## src/rtl/alarm_key_controller.sv

```systemverilog
// rtl/alarm_key_controller.sv - keypad entry FSM for alarm clock time/alarm setting
module alarm_key_controller #(
   parameter int NUM_DIGITS  = 4,
   parameter int NUM_ALARMS  = 2,
   parameter int TIMEOUT_SEC = 10,
   localparam int SEL_W      = (NUM_ALARMS > 1) ? $clog2(NUM_ALARMS) : 1
) (
   input  logic                  clk256,
   input  logic                  reset,
   input  logic                  one_second,
   input  logic [7:0]            key,
   output logic                  digit_shift,
   output logic [3:0]            digit_value,
   output logic [NUM_ALARMS-1:0] load_alarm,
   output logic                  load_new_time,
   output logic                  show_alarm,
   output logic [SEL_W-1:0]      alarm_sel,
   output logic                  entry_active,
   output logic                  entry_error
);
   localparam int CW = $clog2(NUM_DIGITS + 1);
   localparam logic [CW-1:0]    FULL      = CW'(NUM_DIGITS);
   localparam logic [SEL_W-1:0] LAST_SEL  = SEL_W'(NUM_ALARMS - 1);
   localparam logic [7:0]       TO_RELOAD = 8'(TIMEOUT_SEC);
   localparam logic [7:0]       K_REL   = 8'hF0;
   localparam logic [7:0]       K_IDLE  = 8'h00;
   localparam logic [7:0]       K_STAR  = 8'h7C;
   localparam logic [7:0]       K_MINUS = 8'h7B;
   localparam logic [7:0]       K_PLUS  = 8'h79;

   typedef enum logic [3:0] {
      IDLE, SHIFT, HOLD, RELEASE, ENTRY, COMMIT_ALARM, COMMIT_TIME,
      SHOW_ALARM, SEL_RELEASE, ABORT
   } state_t;

   state_t          state_q, state_d;
   logic [CW-1:0]   count_q, count_d;
   logic [7:0]      timeout_q, timeout_d;
   logic            commit_q, commit_d;
   logic            seen_q, seen_d;
   logic [SEL_W-1:0] sel_d;
   logic            shift_d, lnt_d, show_d, active_d, err_d, take_digit;
   logic [3:0]      value_d;
   logic [NUM_ALARMS-1:0] load_d;
   logic            dig_ok;
   logic [3:0]      dig_val;

   function automatic logic [4:0] decode_digit(input logic [7:0] k);
      case (k)
         8'h70: return 5'h10;
         8'h69: return 5'h11;
         8'h72: return 5'h12;
         8'h7A: return 5'h13;
         8'h6B: return 5'h14;
         8'h73: return 5'h15;
         8'h74: return 5'h16;
         8'h6C: return 5'h17;
         8'h75: return 5'h18;
         8'h7D: return 5'h19;
         default: return 5'h00;
      endcase
   endfunction

   assign {dig_ok, dig_val} = decode_digit(key);

   always_comb begin
      state_d    = state_q;
      count_d    = count_q;
      timeout_d  = timeout_q;
      commit_d   = commit_q;
      seen_d     = seen_q;
      sel_d      = alarm_sel;
      shift_d    = 1'b0;
      value_d    = 4'd0;
      load_d     = '0;
      lnt_d      = 1'b0;
      err_d      = 1'b0;
      take_digit = 1'b0;
      case (state_q)
         IDLE: begin
            seen_d   = 1'b0;
            commit_d = 1'b0;
            if (dig_ok) begin
               state_d    = SHIFT;
               take_digit = 1'b1;
            end else if (key == K_STAR) begin
               state_d = SHOW_ALARM;
            end else if (key == K_PLUS) begin
               state_d = SEL_RELEASE;
               sel_d   = (alarm_sel == LAST_SEL) ? '0 : alarm_sel + SEL_W'(1);
            end
         end
         SHIFT: state_d = HOLD;
         HOLD:  if (key == K_REL) state_d = RELEASE;
         RELEASE: begin
            // a release after a commit ends the entry instead of resuming it
            if (key == K_IDLE) begin
               if (commit_q) begin
                  state_d  = IDLE;
                  commit_d = 1'b0;
               end else begin
                  state_d   = ENTRY;
                  timeout_d = TO_RELOAD;
               end
            end
         end
         ENTRY: begin
            if (dig_ok) begin
               state_d    = SHIFT;
               take_digit = 1'b1;
            end else if (key == K_STAR || key == K_MINUS) begin
               state_d  = (key == K_STAR) ? COMMIT_ALARM : COMMIT_TIME;
               commit_d = 1'b1;
               count_d  = '0;
               if (count_q != FULL) err_d = 1'b1;
               else if (key == K_MINUS) lnt_d = 1'b1;
               else for (int i = 0; i < NUM_ALARMS; i++) load_d[i] = (alarm_sel == SEL_W'(i));
            end else if (timeout_q == 8'd0) begin
               state_d = ABORT;
               err_d   = 1'b1;
               count_d = '0;
            end else if (one_second) begin
               timeout_d = timeout_q - 8'd1;
            end
         end
         COMMIT_ALARM, COMMIT_TIME: state_d = HOLD;
         SHOW_ALARM, SEL_RELEASE: begin
            if (!seen_q) begin
               if (key == K_REL) seen_d = 1'b1;
            end else if (key == K_IDLE) begin
               state_d = IDLE;
               seen_d  = 1'b0;
            end
         end
         ABORT: state_d = IDLE;
         default: begin
            state_d  = IDLE;
            count_d  = '0;
            commit_d = 1'b0;
            seen_d   = 1'b0;
         end
      endcase
      // digits beyond a full entry still walk through SHIFT but are dropped
      if (take_digit && count_q < FULL) begin
         shift_d = 1'b1;
         value_d = dig_val;
         count_d = count_q + CW'(1);
      end
      show_d   = (state_d == SHOW_ALARM) && !seen_d;
      active_d = (state_d == SHIFT || state_d == HOLD || state_d == RELEASE ||
                  state_d == ENTRY) && (count_d != '0);
   end

   always_ff @(posedge clk256 or posedge reset) begin
      if (reset) begin
         state_q       <= IDLE;
         count_q       <= '0;
         timeout_q     <= 8'd0;
         commit_q      <= 1'b0;
         seen_q        <= 1'b0;
         alarm_sel     <= '0;
         digit_shift   <= 1'b0;
         digit_value   <= 4'd0;
         load_alarm    <= '0;
         load_new_time <= 1'b0;
         show_alarm    <= 1'b0;
         entry_active  <= 1'b0;
         entry_error   <= 1'b0;
      end else begin
         state_q       <= state_d;
         count_q       <= count_d;
         timeout_q     <= timeout_d;
         commit_q      <= commit_d;
         seen_q        <= seen_d;
         alarm_sel     <= sel_d;
         digit_shift   <= shift_d;
         digit_value   <= value_d;
         load_alarm    <= load_d;
         load_new_time <= lnt_d;
         show_alarm    <= show_d;
         entry_active  <= active_d;
         entry_error   <= err_d;
      end
   end
endmodule

```

## config.mk

```make
export PLATFORM = ihp-sg13g2
export DESIGN_NAME = alarm_key_controller
export DESIGN_NICKNAME = d
export VERILOG_FILES = /design/src/rtl/alarm_key_controller.sv
export SDC_FILE = /design/constraint.sdc
export NUM_CORES = 1
export LEC_CHECK = 0
export BUFFER_PORTS_ARGS = -buffer_cell sg13g2_buf_2
export CAP_MARGIN = 20
export CORE_AREA = 20 20 84 112
export DETAILED_ROUTE_END_ITERATION = 10
export DIE_AREA = 0 0 104 132
export PLACE_DENSITY = 0.8
export SLEW_MARGIN = 10
export SYNTH_ARGS = -nofsm -noshare
export SYNTH_HDL_FRONTEND = slang
export SYNTH_SLANG_ARGS = --single-unit
```

## constraint.sdc

```tcl
create_clock -name clk256 -period 1.8 [get_ports clk256]
set_input_delay 0.18 -clock clk256 [delete_from_list [all_inputs] [get_ports clk256]]
set_output_delay 0.18 -clock clk256 [all_outputs]
set_load 0.03 [all_outputs]
```

==> flow_metrics.tcl, run 1 <==
set metrics [dict create \
    grt_max_degree 9 \
    finalNonFillerCells 248 \
    ctsResizeCount 0 \
    cts_tree "built" \
    grt_overflow 0 \
    crit_path_frequent_cell "o21ai_1" \
    ys_ff_latch 29 \
    synth.most_common_cell "dfrbpq_1" \
    syn_area_um2 3152 \
    die_y_um 132 \
    core_um2 5550 \
    tns_ps 0 \
    hold_slack_ps 210.5 \
    synthesis.nets 220 \
    max_cap_viol_count 0 \
    yosys.area.top_type "dfrbpq_1" \
    yosys.area.top_type_share_pct 45.08 \
    setup_viol 0 \
    via_count 1624 \
    p_per_area_nw_per_um2 403.9 \
    cp-startpoint "key[1]" \
    r2r_start "state_q[0]" \
    netlist_instances 209 \
    yosysSeqAreaShare_pct 45.08 \
    h-tree-depth 3 \
    fin_worst_skew_ps 4.243 \
    die_x_um 104 \
    grt_pass1_wl_um 9050 \
    rsz0062_at_grt "false" \
    synth.distinct_cells 32 \
    dp_hpwl_um 4545 \
    cp-end-kind "flip-flop" \
    worst_setup_path_start_kind "input port" \
    ios 23 \
    syn2layout_area_growth_pct 10.13 \
    critPathSlowestCell "a221oi_1" \
    cts_hold_buf 0 \
    cts-root-buf "buf_4" \
    grt_pass1_vias 1536 \
    crit_type "in2reg" \
    cp_cell_sequence "buf_2 -> buf_1 -> nand3b_1 -> o21ai_1 -> nand2_1 -> a221oi_1 -> nand3_1 -> mux2_1 -> o21ai_1" \
    cts_setup_buffers 0 \
    status "finished clean" \
    drv_fanout 0 \
    wire_per_inst_um 22.69 \
    fillerInstances 309 \
    post-route-period-util_pct 79.04 \
    max_freq_mhz 702.9 \
    row_count 23 \
    wl_metal3_um 2096 \
    io_buffers 22 \
    min_from "key[4]" \
    wirelength_um 5628 \
    max_slew_margin_pct 85.78 \
    synth.avg_cell_area_um2 15.08 \
    yosys-top-cells-count "dfrbpq_1 (29), o21ai_1 (27), nand2_1 (23), nor2_1 (16), a21oi_1 (13)" \
    taps 0 \
    drcViolationCount 0 \
    peakVddDrop_mv 3.514 \
    cts_buffers 9 \
    tightest_slew_ps 356.6 \
    critical_path_required_ps 1890 \
    path_clk_slew_ps 40 \
    crit_path_max_fanout 8 \
    yosysWarnings 1 \
    gp_congestion 0.4984 \
    cts.sinks 29 \
    leakagePower_nw 142.9 \
    cp.arrival_ps 1510 \
    holdPathStages 3 \
    clock_latency_ps 210 \
    cts_buffer_depth 2 \
    grt_use_total_pct 6.139 \
    dp.cells 236 \
    drt_iter0_markers 143 \
    slew_violations 0 \
    nNetsFinal 258 \
    ys_top_cells_by_area "dfrbpq_1 (45%), o21ai_1 (7.8%), nand2_1 (5.3%), a21oi_1 (3.7%), nor2_1 (3.7%)" \
    antenna_found_initial 0 \
    hold_violations 0 \
    layout_min_cycle_time_ps 1423 \
    die-area_um2 13730 \
    ant_nets 0 \
    hold_path_class "in2reg" \
    n_antenna_cell 0 \
    drive_gt1_share_pct 15.32 \
    firstDrtPassIters 4 \
    max_stage_delay_ps 250 \
    start_util_pct 56.78 \
    r2r_cells 6 \
    ys.flop_type "dfrbpq_1" \
    metal2_length_um 3247 \
    metal4_length_um 285 \
    via_per_inst 6.548 \
]
==> final timing paths <==
kind	endpoint	slack, ps
worst max-delay path	entry_active	380
worst min-delay path	digit_value[3]	210
worst max register to register	entry_active	410
worst min register to register	load_alarm[0]	300
max in group asynchronous	state_q[0]	1030
min in group asynchronous	digit_value[1]	300
==> cell type report <==
type / instances / area [µm²] / area share (%)
multi-input combinational: 159 / 1535 / 44.22
inverter: 12 / 65.32 / 1.882
sequential: 29 / 1421 / 40.93
timing repair buffer: 36 / 303.0 / 8.730
clock buffer: 9 / 130.6 / 3.764
clock inverter: 3 / 16.33 / 0.4705
==> metrics by stage <==
| stage | power [mW] | setup slack, ps | utilization (%) | cell area (µm²) |
|---|---|---|---|---|
| 2_1_floorplan | 1.040 | 500.3 | - | 3152 |
| 3_3_place_gp | 1.072 | 203.6 | 59.89 | 3324 |
| 3_5_place_dp | 1.074 | 199.4 | 59.89 | 3324 |
| 4_1_cts | 1.410 | 432.5 | 62.54 | 3471 |
| 5_1_grt | 1.459 | 285.6 | 62.54 | 3471 |
| 6_report | 1.402 | 377.2 | 62.54 | 3471 |
==> power breakdown <==
part           switching [mW]  total [mW]  internal, mW
clock                   0.148       0.335         0.187
sequential             0.0185       0.925         0.907
combinational          0.0852       0.141        0.0561
==> routing by layer <==
| metal | vias up | share of wire, % | global-route usage [%] |
|---|---|---|---|
| Metal5 | - | 0 | 0 |
| Metal4 | 0 | 5.1 | 0.1767 |
| Metal3 | 57 | 37 | 7.894 |
| Metal2 | 736 | 58 | 17.82 |
| Metal1 | 831 | - | - |
==> worst max-delay path, delay by kind of cell <==
kind / cells / cell delay (ps)
AND/OR/NAND/NOR: 3 / 510
AO/OA/AOI/OAI: 3 / 450
buffers and inverters: 2 / 240
multiplexers: 1 / 130
==> cells by family (layout without fill, tap and decap cells) <==
| logic type | Yosys count | in the layout | synth area share (%) |
|---|---|---|---|
| compound gates | 53 | 53 | 16.87 |
| xor+xnor | 2 | 2 | 0.9212 |
| buf+inv | 21 | 60 | 6.218 |
| flops | 29 | 29 | 45.08 |
| mux | 2 | 2 | 1.151 |
| simple gates | 102 | 102 | 29.76 |
==> cells in the final DEF, fill, tap and decap left out, types with 2 or more instances in the layout <==
cell / n
dfrbpq_1: 29
o21ai_1: 27
nand2_1: 23
buf_2: 23
nor2_1: 16
inv_1: 15
a21oi_1: 13
buf_1: 13
nor3_1: 12
buf_4: 9
nor4_1: 7
nand2b_1: 7
a21o_1: 7
or2_2: 5
nand3b_1: 5
and2_1: 4
nand3_1: 4
or3_1: 4
a221oi_1: 4
or2_1: 4
nor2b_1: 3
nand4_1: 3
and3_1: 2
a22oi_1: 2
mux2_1: 2
==> sequential cells by signal, summed over array words and instances (netlist names) <==
name           flops
entry_error        1
load_alarm         2
commit_q           1
seen_q             1
entry_active       1
show_alarm         1
state_q            4
count_q            3
alarm_sel          1
load_new_time      1
digit_value        4
digit_shift        1
timeout_q          8
Power figures use the tool's default switching activity.
==> run 2, diff against run 1 <==
--- a/config.mk
+++ b/config.mk
@@ -5,12 +5,13 @@
 export SDC_FILE = /design/constraint.sdc
 export NUM_CORES = 1
 export LEC_CHECK = 0
+export ABC_AREA = 1
 export BUFFER_PORTS_ARGS = -buffer_cell sg13g2_buf_2
 export CAP_MARGIN = 20
-export CORE_AREA = 20 20 84 112
+export CORE_AREA = 20 20 94 97
 export DETAILED_ROUTE_END_ITERATION = 10
-export DIE_AREA = 0 0 104 132
-export PLACE_DENSITY = 0.8
+export DIE_AREA = 0 0 114 117
+export PLACE_DENSITY = 0.81
 export SLEW_MARGIN = 10
 export SYNTH_ARGS = -nofsm -noshare
 export SYNTH_HDL_FRONTEND = slang
==> constraint.sdc (replaced) <==
create_clock -name clk256 -period 1.5 [get_ports clk256]
set_input_delay 0.15 -clock clk256 [delete_from_list [all_inputs] [get_ports clk256]]
set_output_delay 0.15 -clock clk256 [all_outputs]
set_load 0.03 [all_outputs]
==> run 2 against run 1 <==
Cell count grew 17%. Sequential share of layout area shrank 1.8 points. Utilization grew 6.4 points. Clock power grew 21%. Clock skew grew 0.62 ps. Worst hold slack lost 61 ps. Die area shrank 2.8%. Synthesized area shrank 2.8%. Sequential power grew 19%. Count of clock-buffer cells in the layout is the same. Worst setup slack lost 310 ps. Combinational power grew 72%. Largest power group unchanged.
==> flow_metrics.tcl, run 2 <==
set metrics [dict create \
    yosysWarnings 1 \
    ant_nets 0 \
    hold_violations 0 \
    antenna_found_initial 0 \
    final_common_cell "nand2_1" \
    yosys.area.top_type_share_pct 46.39 \
    n_antenna_cell 0 \
    max_stage_delay_ps 190 \
    die-area_um2 13340 \
    min_from "key[0]" \
    power.share.combinational_pct 13.8 \
    cp.arrival_ps 1520 \
    peakVddDrop_mv 4.686 \
    synth.avg_cell_area_um2 13.14 \
    p_sw_share_pct 19.97 \
    largest_register_ffs 8 \
    grt_overflow 0 \
    drv_fanout 0 \
    grt_use_total_pct 6.126 \
    wire_per_inst_um 19.55 \
    nNetsFinal 301 \
    via_count 1644 \
    grt_pass1_vias 1616 \
    grt_max_degree 9 \
    critical_path_required_ps 1590 \
    cts-root-buf "buf_4" \
    critPathSlowestCell "dfrbpq_2" \
    syn2layout_area_growth_pct 18.72 \
    leakagePower_nw 118.4 \
    reg_top3 "timeout_q (8), digit_value (4), state_q (4)" \
    regMostFlops "timeout_q" \
    setup_viol 0 \
    crit_type "reg2reg" \
    crit_path_max_fanout 4 \
    post-route-cell-area_um2 3636 \
    wirelength_um 5689 \
    synth.most_common_cell "nand2_1" \
    grt_pass1_wl_um 9093 \
    cts_buffer_depth 2 \
    cp-startpoint "timeout_q[1]" \
    layout_common_cells "nand2_1 (41), inv_1 (36), nor2_1 (31), dfrbpq_1 (27)" \
    gp_congestion 0.4756 \
    path_clk_slew_ps 40 \
    max_slew_margin_pct 89.96 \
    io_buffers 22 \
    cts_buffers 9 \
    drt_iter0_markers 122 \
    synthesis.nets 244 \
    slew_violations 0 \
    netlist_instances 233 \
    cts.sinks 29 \
    h-tree-depth 3 \
    ys.flop_type "dfrbpq_1" \
    p_int_mw 1.399 \
    clock_latency_ps 220 \
    power_frac_seq_pct 63.0 \
    fin_worst_skew_ps 4.865 \
    r2r_start "timeout_q[1]" \
    crit_path_frequent_cell "nand2_2" \
    via_per_inst 5.649 \
    p_clk_share_pct 23.2 \
    p_per_area_nw_per_um2 481.0 \
    core_um2 5274 \
    worst_setup_path_start_kind "flip-flop" \
    post-route-period-util_pct 95.33 \
    start_util_pct 58.07 \
    taps 0 \
    ys_ff_latch 29 \
    die_x_um 114 \
    layout_min_cycle_time_ps 1430 \
    max_cap_viol_count 0 \
    yosys-top-cells-count "nand2_1 (47), nor2_1 (35), inv_1 (34), dfrbpq_1 (29)" \
    status "finished clean" \
    firstDrtPassIters 4 \
    switchingPower_uw 349.2 \
    tightest_slew_ps 251.8 \
    ios 23 \
    row_count 19 \
    cp_cell_sequence "nor3_2 -> nand3_1 -> nor2_2 -> nand3_1 -> buf_1 -> nand2_1 -> nand2_2 -> nand2_2 -> nand2_2 -> nor2_2 -> nand2_1 -> nand2_2 -> nor2_2 -> nor2_1" \
    max_freq_mhz 699.3 \
    cts_hold_buf 0 \
    placed_area_um2 3387 \
    syn_area_um2 3063 \
    hold_path_class "in2reg" \
    die_y_um 117 \
    power_mw 1.749 \
    ys_top_cells_by_area "dfrbpq_1 (46%), nand2_1 (11%), nor2_1 (8.3%), inv_1 (6.0%), nand3_1 (4.7%)" \
    yosysSeqAreaShare_pct 46.39 \
    yosys.area.top_type "dfrbpq_1" \
    cts_tree "built" \
    synth.distinct_cells 23 \
    drive_gt1_share_pct 20.62 \
    dp_hpwl_um 4410 \
    drcViolationCount 0 \
    cp-end-kind "flip-flop" \
]
-- run 2: cell types whose count changed in the layout (fill, tap and decap cells not counted), sizes merged, moves of 4 or more --
cell / before / now
nor2: 16 / 38
or3: 5 / 0
or2: 9 / 0
o21ai: 27 / 16
a21oi: 13 / 7
buf: 45 / 57
nand2: 23 / 50
nor3: 12 / 8
a21o: 7 / 1
nand3: 4 / 16
inv: 15 / 39
nor2b: 3 / 12
a221oi: 4 / 0
-- run 2: worst paths after layout --
kind	endpoint	slack [ps]	cells past startpoint
min in group asynchronous	timeout_q[0]	380	3
worst min register to register	timeout_q[6]	290	2
max in group asynchronous	digit_value[1]	1060	3
worst min-delay path	digit_value[3]	150	3
worst max register to register	entry_active	70	14
worst max-delay path	entry_active	70	14
-- run 2: layout make-up --
type	count	area (µm²)
fill	275	1638
multi-input combinational	166	1471
sequential	29	1424
timing repair buffer	48	391.9
inverter	36	201.4
clock buffer	9	130.6
clock inverter	3	16.33
-- run 2: power by group through the flow --
stage          Clock (mW)  Sequential [mW]  Combinational (mW)
2_1_floorplan           0             1.12               0.145
3_3_place_gp            0             1.11               0.218
3_5_place_dp            0             1.11               0.220
4_1_cts             0.412             1.10               0.221
5_1_grt             0.446             1.10               0.271
6_report            0.406             1.10               0.242
-- run 2: repair_timing --
item	CTS	global route
gates resized for setup	0	17
setup endpoints to repair	0	4
setup buffers	0	6
-- run 2: critical path, delay by kind of cell, from the launching register on --
| family | cells | cell delay (ps) |
|---|---|---|
| buf+inv | 1 | 120 |
| flops | 1 | 190 |
| simple gates | 13 | 1000 |
-- run 2: cells by family (layout without fill, tap and decap cells) --
kind of cell / after synthesis / count (layout) / synth area share (%)
AOI/OAI and AO/OA: 26 / 26 / 7.936
xor gates and xnor gates: 1 / 1 / 0.4739
buffers and inverters: 38 / 96 / 7.228
DFF: 29 / 29 / 46.39
and+or+nand+nor: 139 / 139 / 37.97
-- run 2: through the flow --
step	hold WS (ps)	TNS [ps]	instances	utilization [%]	setup slack, ps
after detailed placement	281.8	-9.384	273	64.22	-9.384
after CTS	142.5	0	285	67.01	82.42
after floorplan	260.3	0	233	-	245.8
after global routing	147.5	-30.99	291	68.94	-30.99
after global placement	279.1	0	273	64.22	10.98
final	149.6	0	291	68.94	70.01
-- run 2: routing by layer --
metal | GRT usage (%) | up-vias | wire length [µm]
Metal5 | 0 | - | 0
Metal4 | 0.1051 | 0 | 220
Metal3 | 9.517 | 56 | 2407
Metal2 | 15.49 | 714 | 3062
Metal1 | - | 874 | -
